`config.mk`:
```
export PLATFORM = ihp-sg13g2
export DESIGN_NAME = bst_engine
export DESIGN_NICKNAME = d
export VERILOG_FILES = /design/src/rtl/bst_engine.sv
export SDC_FILE = /design/constraint.sdc
export NUM_CORES = 1
export LEC_CHECK = 0
export BUFFER_PORTS_ARGS = -buffer_cell sg13g2_buf_2
export CORE_MARGIN = 18
export CORE_UTILIZATION = 40
export DETAILED_ROUTE_END_ITERATION = 8
export GPL_TIMING_DRIVEN = 0
export PLACE_DENSITY_LB_ADDON = 0.12
export SKIP_LAST_GASP = 1
export SLEW_MARGIN = 20
export SYNTH_ARGS = -nofsm -noshare
export SYNTH_HDL_FRONTEND = slang
export SYNTH_SLANG_ARGS = --single-unit
```
`constraint.sdc`:
```
create_clock -name clk -period 4.45 [get_ports clk]
set_input_delay 1.1125 -clock clk [delete_from_list [all_inputs] [get_ports clk]]
set_output_delay 1.1125 -clock clk [all_outputs]
set_load 0.02 [all_outputs]
```
`src/rtl/bst_engine.sv`:
```
// Binary-search-tree key store with insert/find/remove/clear over a valid/ready handshake.
// One tree node is visited per WALK cycle. Removed keys stay in the tree as tombstones until a clear.
module bst_engine #(
    parameter int KEY_W = 4,
    parameter int NODES = 8,
    localparam int PTR_W = $clog2(NODES),
    localparam int CNT_W = $clog2(NODES + 1)
) (
    input  logic             clk,
    input  logic             rst,
    input  logic             op_valid,
    input  logic [1:0]       op,
    input  logic [KEY_W-1:0] key,
    output logic             op_ready,
    output logic             res_valid,
    output logic             res_hit,
    output logic             res_err,
    output logic [PTR_W-1:0] res_depth,
    output logic [CNT_W-1:0] count,
    output logic             empty,
    output logic             full
);

    typedef enum logic [1:0] {
        S_IDLE  = 2'd0,
        S_WALK  = 2'd1,
        S_WRITE = 2'd2,
        S_DONE  = 2'd3
    } state_t;

    localparam logic [1:0] OP_INSERT = 2'b00;
    localparam logic [1:0] OP_REMOVE = 2'b10;
    localparam logic [1:0] OP_CLEAR  = 2'b11;

    state_t             state_q, state_d;
    logic [1:0]         op_q, op_d;
    logic [KEY_W-1:0]   opkey_q, opkey_d;
    logic [PTR_W-1:0]   cur_q, cur_d;
    logic [PTR_W-1:0]   depth_q, depth_d;
    logic               dir_right_q, dir_right_d;
    logic               root_valid_q, root_valid_d;
    logic [CNT_W-1:0]   alloc_q, alloc_d;
    logic [CNT_W-1:0]   count_q, count_d;
    logic               res_hit_q, res_hit_d;
    logic               res_err_q, res_err_d;
    logic [PTR_W-1:0]   res_depth_q, res_depth_d;

    logic [KEY_W-1:0]   node_key_q   [NODES];
    logic [KEY_W-1:0]   node_key_d   [NODES];
    logic [PTR_W-1:0]   node_left_q  [NODES];
    logic [PTR_W-1:0]   node_left_d  [NODES];
    logic [PTR_W-1:0]   node_right_q [NODES];
    logic [PTR_W-1:0]   node_right_d [NODES];
    logic               node_lv_q    [NODES];
    logic               node_lv_d    [NODES];
    logic               node_rv_q    [NODES];
    logic               node_rv_d    [NODES];
    logic               node_live_q  [NODES];
    logic               node_live_d  [NODES];

    logic               alloc_we;
    logic               link_we;
    logic               live_we;
    logic               live_val;

    logic [KEY_W-1:0]   cur_key;
    logic               cur_live;
    logic               key_match;
    logic               go_left;
    logic               child_ok;
    logic [PTR_W-1:0]   child_ptr;
    logic [PTR_W-1:0]   alloc_idx;
    logic               full_w;

    // Root always lives in entry 0 because allocation restarts at 0 after reset/clear.
    assign cur_key   = node_key_q[cur_q];
    assign cur_live  = node_live_q[cur_q];
    assign key_match = root_valid_q && (opkey_q == cur_key);
    assign go_left   = opkey_q < cur_key;
    assign child_ok  = go_left ? node_lv_q[cur_q] : node_rv_q[cur_q];
    assign child_ptr = go_left ? node_left_q[cur_q] : node_right_q[cur_q];
    assign alloc_idx = alloc_q[PTR_W-1:0];
    assign full_w    = (alloc_q == CNT_W'(NODES));

    always_comb begin
        state_d      = state_q;
        op_d         = op_q;
        opkey_d      = opkey_q;
        cur_d        = cur_q;
        depth_d      = depth_q;
        dir_right_d  = dir_right_q;
        root_valid_d = root_valid_q;
        alloc_d      = alloc_q;
        count_d      = count_q;
        res_hit_d    = res_hit_q;
        res_err_d    = res_err_q;
        res_depth_d  = res_depth_q;
        alloc_we     = 1'b0;
        link_we      = 1'b0;
        live_we      = 1'b0;
        live_val     = 1'b0;

        case (state_q)
            S_IDLE: begin
                if (op_valid) begin
                    op_d    = op;
                    opkey_d = key;
                    cur_d   = '0;
                    depth_d = '0;
                    // Clear spends one cycle in WRITE so every storage update lands on the DONE-entry edge.
                    state_d = (op == OP_CLEAR) ? S_WRITE : S_WALK;
                end
            end
            S_WALK: begin
                if (key_match) begin
                    state_d   = S_DONE;
                    res_err_d = 1'b0;
                    case (op_q)
                        OP_INSERT: begin
                            res_depth_d = depth_q;
                            res_hit_d   = cur_live;
                            if (!cur_live) begin
                                live_we  = 1'b1;
                                live_val = 1'b1;
                                count_d  = count_q + CNT_W'(1);
                            end
                        end
                        OP_REMOVE: begin
                            res_hit_d   = cur_live;
                            res_depth_d = cur_live ? depth_q : '0;
                            if (cur_live) begin
                                live_we  = 1'b1;
                                live_val = 1'b0;
                                count_d  = count_q - CNT_W'(1);
                            end
                        end
                        default: begin
                            res_hit_d   = cur_live;
                            res_depth_d = cur_live ? depth_q : '0;
                        end
                    endcase
                end else if (root_valid_q && child_ok) begin
                    cur_d   = child_ptr;
                    depth_d = depth_q + PTR_W'(1);
                end else if (op_q == OP_INSERT && !full_w) begin
                    state_d     = S_WRITE;
                    dir_right_d = !go_left;
                    depth_d     = root_valid_q ? depth_q + PTR_W'(1) : '0;
                end else begin
                    state_d     = S_DONE;
                    res_hit_d   = 1'b0;
                    res_err_d   = (op_q == OP_INSERT);
                    res_depth_d = '0;
                end
            end
            S_WRITE: begin
                state_d   = S_DONE;
                res_hit_d = 1'b0;
                res_err_d = 1'b0;
                if (op_q == OP_CLEAR) begin
                    root_valid_d = 1'b0;
                    alloc_d      = '0;
                    count_d      = '0;
                    res_depth_d  = '0;
                end else begin
                    alloc_we     = 1'b1;
                    link_we      = root_valid_q;
                    root_valid_d = 1'b1;
                    alloc_d      = alloc_q + CNT_W'(1);
                    count_d      = count_q + CNT_W'(1);
                    res_depth_d  = depth_q;
                end
            end
            S_DONE: begin
                state_d = S_IDLE;
            end
            default: begin
                state_d = S_IDLE;
            end
        endcase
    end

    always_comb begin
        node_key_d   = node_key_q;
        node_left_d  = node_left_q;
        node_right_d = node_right_q;
        node_lv_d    = node_lv_q;
        node_rv_d    = node_rv_q;
        node_live_d  = node_live_q;
        if (alloc_we) begin
            node_key_d[alloc_idx]  = opkey_q;
            node_lv_d[alloc_idx]   = 1'b0;
            node_rv_d[alloc_idx]   = 1'b0;
            node_live_d[alloc_idx] = 1'b1;
        end
        // The parent (cur_q) is always an older entry than alloc_idx, so these never collide.
        if (link_we) begin
            if (dir_right_q) begin
                node_right_d[cur_q] = alloc_idx;
                node_rv_d[cur_q]    = 1'b1;
            end else begin
                node_left_d[cur_q] = alloc_idx;
                node_lv_d[cur_q]   = 1'b1;
            end
        end
        if (live_we) begin
            node_live_d[cur_q] = live_val;
        end
    end

    always_ff @(posedge clk or negedge rst) begin
        if (!rst) begin
            state_q      <= S_IDLE;
            op_q         <= '0;
            opkey_q      <= '0;
            cur_q        <= '0;
            depth_q      <= '0;
            dir_right_q  <= 1'b0;
            root_valid_q <= 1'b0;
            alloc_q      <= '0;
            count_q      <= '0;
            res_hit_q    <= 1'b0;
            res_err_q    <= 1'b0;
            res_depth_q  <= '0;
            for (int i = 0; i < NODES; i++) begin
                node_key_q[i]   <= '0;
                node_left_q[i]  <= '0;
                node_right_q[i] <= '0;
                node_lv_q[i]    <= 1'b0;
                node_rv_q[i]    <= 1'b0;
                node_live_q[i]  <= 1'b0;
            end
        end else begin
            state_q      <= state_d;
            op_q         <= op_d;
            opkey_q      <= opkey_d;
            cur_q        <= cur_d;
            depth_q      <= depth_d;
            dir_right_q  <= dir_right_d;
            root_valid_q <= root_valid_d;
            alloc_q      <= alloc_d;
            count_q      <= count_d;
            res_hit_q    <= res_hit_d;
            res_err_q    <= res_err_d;
            res_depth_q  <= res_depth_d;
            node_key_q   <= node_key_d;
            node_left_q  <= node_left_d;
            node_right_q <= node_right_d;
            node_lv_q    <= node_lv_d;
            node_rv_q    <= node_rv_d;
            node_live_q  <= node_live_d;
        end
    end

    assign op_ready  = (state_q == S_IDLE);
    assign res_valid = (state_q == S_DONE);
    assign res_hit   = res_hit_q;
    assign res_err   = res_err_q;
    assign res_depth = res_depth_q;
    assign count     = count_q;
    assign empty     = (count_q == '0);
    assign full      = full_w;

endmodule

```
==> results of run 1 <==
## per-stage QoR
step	utilization, %	area, µm²	power (W)	instances
floorplan	-	12400	0.00317	649
global placement	41.2	12500	0.00354	670
detailed placement	42.5	12900	0.00363	723
CTS	47.5	14500	0.00516	777
global route	47.5	14500	0.00539	777
finish	47.5	14500	0.00515	777
## sequential cells by signal (all words and copies together) (netlist names), 4 cells and up
| name | flops |
|---|---|
| count | 4 |
| node_left_q | 24 |
| node_right_q | 24 |
| node_lv_q | 8 |
| alloc_q | 4 |
| node_rv_q | 8 |
| opkey_q | 4 |
| node_live_q | 8 |
| node_key_q | 32 |
## cells in the mapped netlist (2+ instances only)
| cell type | count | area share [%] |
|---|---|---|
| buf_16 | 2 | 0.73 |
| a21o_1 | 16 | 1.6 |
| and2_1 | 22 | 1.6 |
| nor4_1 | 6 | 0.53 |
| nand2_1 | 51 | 3.0 |
| inv_1 | 20 | 0.88 |
| xnor2_1 | 3 | 0.35 |
| nor4_2 | 2 | 0.35 |
| buf_2 | 2 | 0.15 |
| nand4_1 | 12 | 1.1 |
| or4_1 | 2 | 0.23 |
| a22oi_1 | 29 | 2.5 |
| nand3_1 | 14 | 1.0 |
| and3_1 | 2 | 0.21 |
| dfrbpq_1 | 133 | 53 |
| nor3_1 | 13 | 0.95 |
| mux2_1 | 106 | 16 |
| buf_8 | 3 | 0.57 |
| nand3b_1 | 3 | 0.31 |
| nor2_1 | 31 | 1.8 |
| mux4_1 | 3 | 0.93 |
| buf_1 | 46 | 2.7 |
| o21ai_1 | 43 | 3.2 |
| a221oi_1 | 10 | 1.2 |
| a21oi_1 | 25 | 1.8 |
| nand2b_1 | 15 | 1.1 |
| nor2b_1 | 17 | 1.2 |
| buf_4 | 3 | 0.35 |
| or2_1 | 9 | 0.66 |
## report_power, final
group	internal [W]	total, W	switching [W]
clock	0.00107	0.00152	0.000449
sequential	0.00211	0.00223	0.000124
combinational	0.000592	0.00140	0.000811
total	0.00377	0.00515	0.00138
## layer usage
metal,routed length (µm),up-vias,GRT usage (%)
Metal3,12200,106,13.5
Metal2,14400,2574,20.5
Metal4,448,2,0
Metal1,-,2649,-
Metal5,4,-,0
## layout make-up
type / instances / area [µm²] / share of cell area (%)
clock inverter: 5 / 27.2 / 0.188
clock buffer: 49 / 1500 / 10.4
sequential: 133 / 6520 / 45.0
buffer: 56 / 557 / 3.85
inverter: 22 / 127 / 0.878
timing repair buffer: 74 / 575 / 3.98
multi-input combinational: 438 / 5160 / 35.7
## final timing paths
check	from	depth (start not counted)	slack (ns)	end
max	cur_q[1]	18	1.47	res_hit
min	node_key_q[7]	2	0.29	node_key_q[7]
max reg2reg	cur_q[1]	18	1.47	res_hit
min reg2reg	node_key_q[7]	2	0.29	node_key_q[7]
max in group asynchronous	rst	5	2.65	node_left_q[21]
min in group asynchronous	rst	2	1.11	node_key_q[7]
## cell families (layout without fill, tap and decap cells)
kind of cell    Yosys count  count (layout)  synth area share (%)
compound gates          123             123                  10.4
xor+xnor                  4               4                 0.470
buf+inv                  78             206                  5.54
flops                   133             133                  52.7
mux                     109             109                  16.5
simple gates            202             202                  14.4
## tightest hold or removal path, stage by stage, from the launching register on
cell and delay, ns:
dfrbpq_1 0.17, nand2_1 0.04, o21ai_1 0.04
==> impl_metrics.py, run 1 <==
metrics = {
    "clock_tree": {
        "cts_buffers": 49,
        "cts.sinks": 133,
        "clockBufferDepth": 3,
        "postCtsSetupBuffers": 0,
        "clockRootBuffer": "buf_8",
        "path_clk_slew_ns": 0.03,
        "insertion_delay_ns": 0.37,
        "cts_tree": "built",
        "htreeDepth": 5,
        "cts_resized": 0,
        "cts_hold_buffers": 0,
    },
    "sta": {
        "clock-skew-final_ns": 0.00846,
        "rsz0062_at_grt": "false",
        "finalHoldViolCount": 0,
        "hold_ws_ns": 0.286,
        "finalCriticalPeriod_ns": 2.98,
        "tightest_slew_ns": 0.711,
        "setup_slack_ns": 1.47,
        "fmax_mhz": 336,
        "setup_viol": 0,
        "timing.final.crit_share_pct": 66.9,
        "drv_fanout": 1,
        "slew_viol_final": 0,
        "maxSlewHeadroom_pct": 71.6,
        "tns_ns": 0,
    },
    "routing": {
        "initialDrtViolationCount": 262,
        "firstDrtPassIters": 4,
        "final_antenna_net_count": 0,
        "drc_errors": 0,
        "vias_per_cell": 6.86,
        "vias": 5331,
        "totalWireLength_um": 27100,
        "wire_per_inst_um": 34.9,
    },
    "place": {
        "gp_congestion": 0.440,
        "place_hpwl_um": 19700,
        "preCtsSetupSlack_ns": 1.47,
        "io_buffer_count": 21,
    },
    "die": {
        "rows": 46,
        "ios": 22,
        "start_util_pct": 40.6,
        "nWellTaps": 0,
        "die_area_um2": 44800,
        "core-area_um2": 30500,
        "dieWidth_um": 212,
        "die_y_um": 212,
    },
    "worst_setup_path": {
        "critPathRequiredTime_ns": 4.67,
        "path_buf_inv": 12,
        "end_kind": "register",
        "crit_path_start_kind": "register",
        "crit_path_max_fanout": 8,
        "cpPeakStageDelay_ns": 0.26,
        "crit_top_cell": "buf_1",
        "crit_chain": "buf_16 -> buf_1 -> buf_16 -> buf_1 -> buf_2 -> buf_1 -> inv_1 -> buf_1 -> and2_1 -> buf_1 -> buf_1 -> a221oi_1 -> or4_1 -> nand3_1 -> buf_2 -> buf_1 -> nand2_2 -> a221oi_1",
        "crit_family": "buffers and inverters",
        "critPathKind": "reg2reg",
        "cp.arrival_ns": 3.20,
        "cp_slowest_cell": "buf_1",
    },
    "cells_and_area": {
        "nNetsFinal": 783,
        "areaGrowthSynthToFinish_pct": 17.0,
        "n_antenna_cell": 0,
        "mostFrequentLayoutCells": "133 x dfrbpq_1, 106 x mux2_1, 99 x buf_1",
        "nFillCells": 1740,
        "final_common_cell": "dfrbpq_1",
        "drive_above_1_share_pct": 11.2,
    },
    "status": {
        "outcome": "finished with violations",
        "violations": "fanout limit",
    },
    "grt": {
        "grt_pass1_wl_um": 41600,
        "grt_max_degree": 17,
        "grt_pass1_vias": 5595,
        "antenna_found_initial": 0,
        "track_usage_pct": 8.30,
        "grt-ovfl-total": 0,
    },
    "pwr": {
        "leakage_nw": 1100,
        "pwr_density_cell_nw_per_um2": 356,
        "ir_worst_vdd_mv": 3.95,
    },
    "synth": {
        "syn_inst": 649,
        "synth_fp_nets": 658,
        "ys_warn_count": 1,
        "avgSynthCellArea_um2": 19.0,
        "synth_flop_cell": "dfrbpq_1",
        "ys_seq_elements": 133,
        "syn_area_um2": 12400,
        "synth_cell_type_count": 35,
        "synth_sequential_area_ratio_pct": 52.7,
    },
    "min_path": {
        "hp-class": "reg2reg",
    },
    "flow_run": {
        "maxCapViolations": 0,
    },
}
Note: power is estimated with default switching activity, not from simulation.
==> inputs of run 2 (changes only) <==
clock period = 2.5 ns   (was 4.45 ns; I/O delays follow)
==> run 2 against run 1 <==
The run still ends with fanout limit unresolved. Combinational power rose by 86%. Global-route usage barely moved. Total power rose by 80%. Worst hold slack improved by 0.0026 ns. Clock-buffer cell count did not move. Sequential power rose by 78%. Clock skew fell by 0.00082 ns. Critical endpoint is now dir_right_q. Via count rose by 0.79%. Sequential cell count did not move. Largest cell class unchanged. Non-clock buffer count rose by 14. Core utilization rose by 0.52 points. First-iteration DRC count rose by 17%.
==> impl_metrics.py, run 2 (synthesis gave the netlist of run 1 again) <==
metrics = {
    "status": {
        "outcome": "finished with violations",
        "violations": "fanout limit",
    },
    "routing": {
        "final_antenna_net_count": 0,
        "initialDrtViolationCount": 307,
        "firstDrtPassIters": 5,
        "totalWireLength_um": 27200,
        "vias": 5373,
        "drc_errors": 0,
        "wire_per_inst_um": 34.4,
        "vias_per_cell": 6.79,
    },
    "worst_setup_path": {
        "r2r_setup_slack_ns": 0.17,
        "critPathRequiredTime_ns": 2.75,
        "reg2reg_depth": 17,
        "path_buf_inv": 11,
        "crit_top_cell": "buf_4",
        "cp.arrival_ns": 2.58,
        "crit_path_max_fanout": 8,
        "crit_family": "buffers and inverters",
        "cpPeakStageDelay_ns": 0.20,
        "r2r_end": "dir_right_q",
        "crit_path_start_kind": "register",
        "critPathKind": "reg2reg",
        "cp_slowest_cell": "dfrbpq_2",
        "crit_chain": "buf_16 -> buf_4 -> buf_16 -> buf_4 -> buf_2 -> buf_2 -> inv_1 -> buf_4 -> and2_1 -> buf_1 -> buf_8 -> a221oi_1 -> or4_1 -> buf_1 -> nand3_1 -> nor3_1 -> mux2_1",
        "crit-reg2reg-launch": "cur_q[1]",
        "end_kind": "register",
    },
    "sta": {
        "setup_viol": 0,
        "tightest_slew_ns": 0.694,
        "drv_fanout": 1,
        "clock-skew-final_ns": 0.00764,
        "finalHoldViolCount": 0,
        "fmax_mhz": 429,
        "timing.final.crit_share_pct": 93.2,
        "maxSlewHeadroom_pct": 72.3,
        "finalCriticalPeriod_ns": 2.33,
        "slew_viol_final": 0,
        "rsz0062_at_grt": "false",
    },
    "grt": {
        "grt_pass1_wl_um": 41700,
        "antenna_found_initial": 0,
        "grt_util_metal2_pct": 20.6,
        "use_metal3_pct": 13.5,
        "grt-ovfl-total": 0,
        "track_usage_pct": 8.33,
        "gr-usage-metal4_pct": 0,
        "grt_max_degree": 17,
        "grt.busiest_layer": "Metal2",
        "grt_pass1_vias": 5613,
    },
    "die": {
        "die_y_um": 212,
        "rows": 46,
        "nWellTaps": 0,
        "ios": 22,
        "dieWidth_um": 212,
        "start_util_pct": 40.6,
        "core-area_um2": 30500,
        "die_area_um2": 44800,
    },
    "cells_and_area": {
        "largest_register_ffs": 32,
        "stdcell_area_um2": 14600,
        "drive_above_1_share_pct": 12.5,
        "n_antenna_cell": 0,
        "areaGrowthSynthToFinish_pct": 18.3,
        "nNetsFinal": 797,
        "mostFrequentLayoutCells": "132 x dfrbpq_1, 106 x mux2_1, 102 x buf_1",
        "final_common_cell": "dfrbpq_1",
        "finalNonFillerCells": 791,
        "largest-register": "node_key_q",
        "reg_top3": "node_key_q x32, node_left_q x24, node_right_q x24",
    },
    "flow_run": {
        "maxCapViolations": 0,
    },
    "clock_tree": {
        "cts.sinks": 133,
        "htreeDepth": 5,
        "insertion_delay_ns": 0.37,
        "clockBufferDepth": 3,
        "path_clk_slew_ns": 0.03,
        "cts_buffers": 49,
        "clockRootBuffer": "buf_8",
        "cts_tree": "built",
    },
    "pwr": {
        "ir_worst_vdd_mv": 7.06,
        "total_power_w": 0.00927,
        "leakage_nw": 1090,
        "pwr_density_cell_nw_per_um2": 634,
    },
    "place": {
        "gp_congestion": 0.440,
        "io_buffer_count": 21,
        "place_hpwl_um": 19700,
        "dpl.cell_count": 723,
        "dpl-instance-area_um2": 12900,
    },
    "min_path": {
        "hold_end": "node_key_q[15]",
        "worstHoldStart": "node_key_q[15]",
        "holdPathStages": 2,
        "hp-class": "reg2reg",
    },
}
==> run 2: cell types whose count changed in the layout (fill, tap and decap cells not counted) <==
| cell | delta |
|---|---|
| buf_1 | +3 |
| buf_2 | +6 |
| buf_4 | +4 |
| buf_8 | +1 |
| dfrbpq_1 | -1 |
| dfrbpq_2 | +1 |
==> run 2: routing by layer <==
metal | wire (µm) | part of all wire (%)
Metal5 | 4 | 0.015
Metal4 | 510 | 1.9
Metal3 | 12200 | 45
Metal2 | 14500 | 53
==> run 2: final cells by class <==
type,count,area (µm²)
fillers,1730,15800
inverters,22,127
multi-input cells,438,5160
repair buffers,88,733
plain buffers,56,557
clock inverters,5,27.2
flip-flops and latches,133,6520
clock buffers,49,1500
==> run 2: stage by stage <==
stage	setup WS, ns	TNS, ns	util (%)	hold WS (ns)
2_1_floorplan	0.622	0	-	0.262
3_3_place_gp	-0.0409	-0.921	41.2	0.274
3_5_place_dp	-0.483	-8.67	42.5	0.280
4_1_cts	-0.0000990	-0.0000990	47.7	0.286
5_1_grt	0.0301	0	48.0	0.307
6_report	0.170	0	48.0	0.289
==> run 2: worst max-delay path by stage <==
stage	depth (start not counted)	to	from	slack, ns
4_1_cts	15	count[2]	cur_q[1]	-0.0001
6_report	17	dir_right_q	cur_q[1]	0.17
3_3_place_gp	1	res_depth[2]	rst	-0.04
5_1_grt	16	count[2]	cur_q[1]	0.03
3_5_place_dp	15	count[2]	cur_q[1]	-0.48
2_1_floorplan	12	count[3]	cur_q[1]	0.62
==> run 2: where the power goes <==
group / switching, W / total (W) / internal [W]
registers: 0.000223 / 0.00397 / 0.00375
clock network: 0.000798 / 0.00270 / 0.00190
logic: 0.00146 / 0.00260 / 0.00113
==> run 2: tightest hold or removal path: stages (launching register included) <==
cell	delay, ns
dfrbpq_1	0.17
nand2_1	0.04
o21ai_1	0.04
==> run 2: timing repair <==
item	CTS	global route
gates resized for setup	7	9
setup buffers	7	7
pin swaps	4	10
hold buffers	0	0
setup endpoints to repair	33	23
==> inputs of run 3 (changes only) <==
CORE_MARGIN = not set   (was 18)
==> run 3 against run 2 <==
The flow still finishes with violations (fanout limit). Setup slack lost 0.025 ns. Via count is 0.93% lower. Clock power is essentially flat. Critical path type unchanged. Final cell count is 0.25% lower. Worst hold slack worse by 0.0010 ns.
==> impl_metrics.py, run 3 (synthesis gave the netlist of run 1 again) <==
metrics = {
    "status": {
        "outcome": "finished with violations",
        "violations": "fanout limit",
    },
    "cells_and_area": {
        "areaGrowthSynthToFinish_pct": 18.3,
        "stdcell_area_um2": 14600,
        "drive_above_1_share_pct": 12.7,
        "reg_top3": "node_key_q x32, node_left_q x24, node_right_q x24",
        "nFillCells": 1732,
        "mostFrequentLayoutCells": "133 x dfrbpq_1, 106 x mux2_1, 99 x buf_1",
        "largest-register": "node_key_q",
        "n_antenna_cell": 0,
        "final_core_util_pct": 48.0,
        "multiInputGateArea_um2": 5170,
        "nNetsFinal": 795,
        "finalNonFillerCells": 789,
        "largest_register_ffs": 32,
        "seqCellArea_um2": 6520,
        "final_common_cell": "dfrbpq_1",
    },
    "sta": {
        "timing.final.crit_share_pct": 94.2,
        "clock-skew-final_ns": 0.00667,
        "fmax_mhz": 425,
        "maxSlewHeadroom_pct": 73.7,
        "drv_fanout": 1,
        "slew_viol_final": 0,
        "setup_viol": 0,
        "tightest_slew_ns": 0.658,
        "finalCriticalPeriod_ns": 2.35,
        "finalHoldViolCount": 0,
    },
    "place": {
        "gp_congestion": 0.440,
        "dpl.cell_count": 723,
        "place_hpwl_um": 19600,
        "dpl-instance-area_um2": 12900,
        "io_buffer_count": 21,
    },
    "clock_tree": {
        "htreeDepth": 5,
        "cts_tree": "built",
        "cts_hold_buffers": 0,
        "insertion_delay_ns": 0.37,
        "cts.sinks": 133,
        "path_clk_slew_ns": 0.03,
        "cts_buffers": 49,
        "clockBufferDepth": 3,
        "clockRootBuffer": "buf_8",
    },
    "grt": {
        "antenna_found_initial": 0,
        "grt_pass1_vias": 5575,
        "grt-ovfl-total": 0,
        "grt_pass1_wl_um": 40400,
        "grt_max_degree": 17,
        "track_usage_pct": 8.14,
    },
    "worst_setup_path": {
        "crit_path_max_fanout": 8,
        "cp.arrival_ns": 2.58,
        "crit_path_start_kind": "register",
        "end_kind": "register",
        "critPathRequiredTime_ns": 2.73,
        "critPathKind": "reg2reg",
    },
    "pwr": {
        "comb_power_share_pct": 27.7,
        "pwr-share-seq_pct": 43.0,
        "ir_worst_vdd_mv": 8.77,
        "switching_share_pct": 26.6,
        "pwr_density_cell_nw_per_um2": 630,
        "power.internal_w": 0.00676,
        "leakage_nw": 1090,
        "clkPwrFrac_pct": 29.2,
        "p_sw_w": 0.00245,
    },
    "die": {
        "dieWidth_um": 211,
        "start_util_pct": 40.6,
        "die_y_um": 211,
        "nWellTaps": 0,
        "ios": 22,
        "core-area_um2": 30500,
        "rows": 46,
        "die_area_um2": 44400,
    },
    "routing": {
        "final_antenna_net_count": 0,
        "firstDrtPassIters": 4,
        "drc_errors": 0,
        "wire_per_inst_um": 33.6,
        "initialDrtViolationCount": 295,
        "vias_per_cell": 6.75,
        "metal4_length_um": 1020,
        "metal2Wirelength_um": 13600,
        "totalWireLength_um": 26500,
        "metal3_length_um": 11900,
        "vias": 5323,
    },
    "flow_run": {
        "maxCapViolations": 0,
    },
    "min_path": {
        "hp-class": "reg2reg",
    },
}
run 3: changes by cell type in the layout (fill, tap and decap cells not counted):
cell and delta:
buf_1 -3, buf_2 +1, dfrbpq_1 +1, dfrbpq_2 -1
nor3_1 -1, nor3_2 +1
run 3: final cells by class:
class                           count  area share, %
Buffer                             55           3.76
Clock buffer                       49           10.3
Clock inverter                      5          0.186
Inverter                           22          0.869
Multi-Input combinational cell    438           35.3
Sequential cell                   133           44.6
Timing Repair Buffer               87           4.98
run 3: what timing repair did:
item / 4_1_cts / 5_1_grt
setup endpoints to repair: 32 / 21
setup buffers: 2 / 11
endpoints found under the hold margin: 0 / 0
gates cloned: 0 / 0
gates resized for setup: 9 / 9
pin swaps: 3 / 5
run 3: final timing paths:
path / from / cells after the start / slack [ns] / to
hold reg to reg: node_key_q[7] / 2 / 0.29 / node_key_q[7]
hold / removal: node_key_q[7] / 2 / 0.29 / node_key_q[7]
setup reg to reg: cur_q[1] / 17 / 0.15 / count[2]
setup / recovery: cur_q[1] / 17 / 0.15 / count[2]
max in group asynchronous: rst / 5 / 1.24 / node_left_q[20]
min in group asynchronous: rst / 2 / 0.60 / node_key_q[7]
run 3: power groups by stage:
stage                     clock (W)  combinational [W]  sequential, W
after floorplan                   0            0.00171        0.00394
after global placement            0            0.00233        0.00398
after detailed placement          0            0.00246        0.00399
after CTS                   0.00270            0.00250        0.00397
after global routing        0.00281            0.00280        0.00401
final                       0.00269            0.00256        0.00397
run 3: through the flow:
step / hold slack, ns / setup slack [ns] / total power (W) / TNS, ns
floorplan: 0.262 / 0.622 / 0.00564 / 0
global placement: 0.274 / -0.0334 / 0.00631 / -0.857
detailed placement: 0.281 / -0.558 / 0.00645 / -10.18
CTS: 0.288 / -0.0207 / 0.00917 / -0.0207
global route: 0.304 / -0.00507 / 0.00962 / -0.00507
finish: 0.288 / 0.146 / 0.00921 / 0
run 3: worst max-delay path, cell delays in order (launching register included):
cell      delay [ns]
dfrbpq_1        0.21
buf_16          0.09
buf_4           0.13
buf_16          0.09
buf_4           0.11
nand2b_1        0.08
nand3_1         0.09
a221oi_1        0.16
buf_2           0.13
xnor2_1         0.08
or4_1           0.20
buf_4           0.10
nor4_2          0.23
buf_4           0.17
or2_1           0.09
buf_8           0.08
o21ai_1         0.06
o21ai_1         0.11
run 3: routing by layer:
layer   vias up  share of wire [%]  track usage [%]
Metal5        -               0.18                0
Metal4        2                3.8            0.120
Metal3      129                 45             13.1
Metal2     2513                 51             20.1
Metal1     2679                  -                -
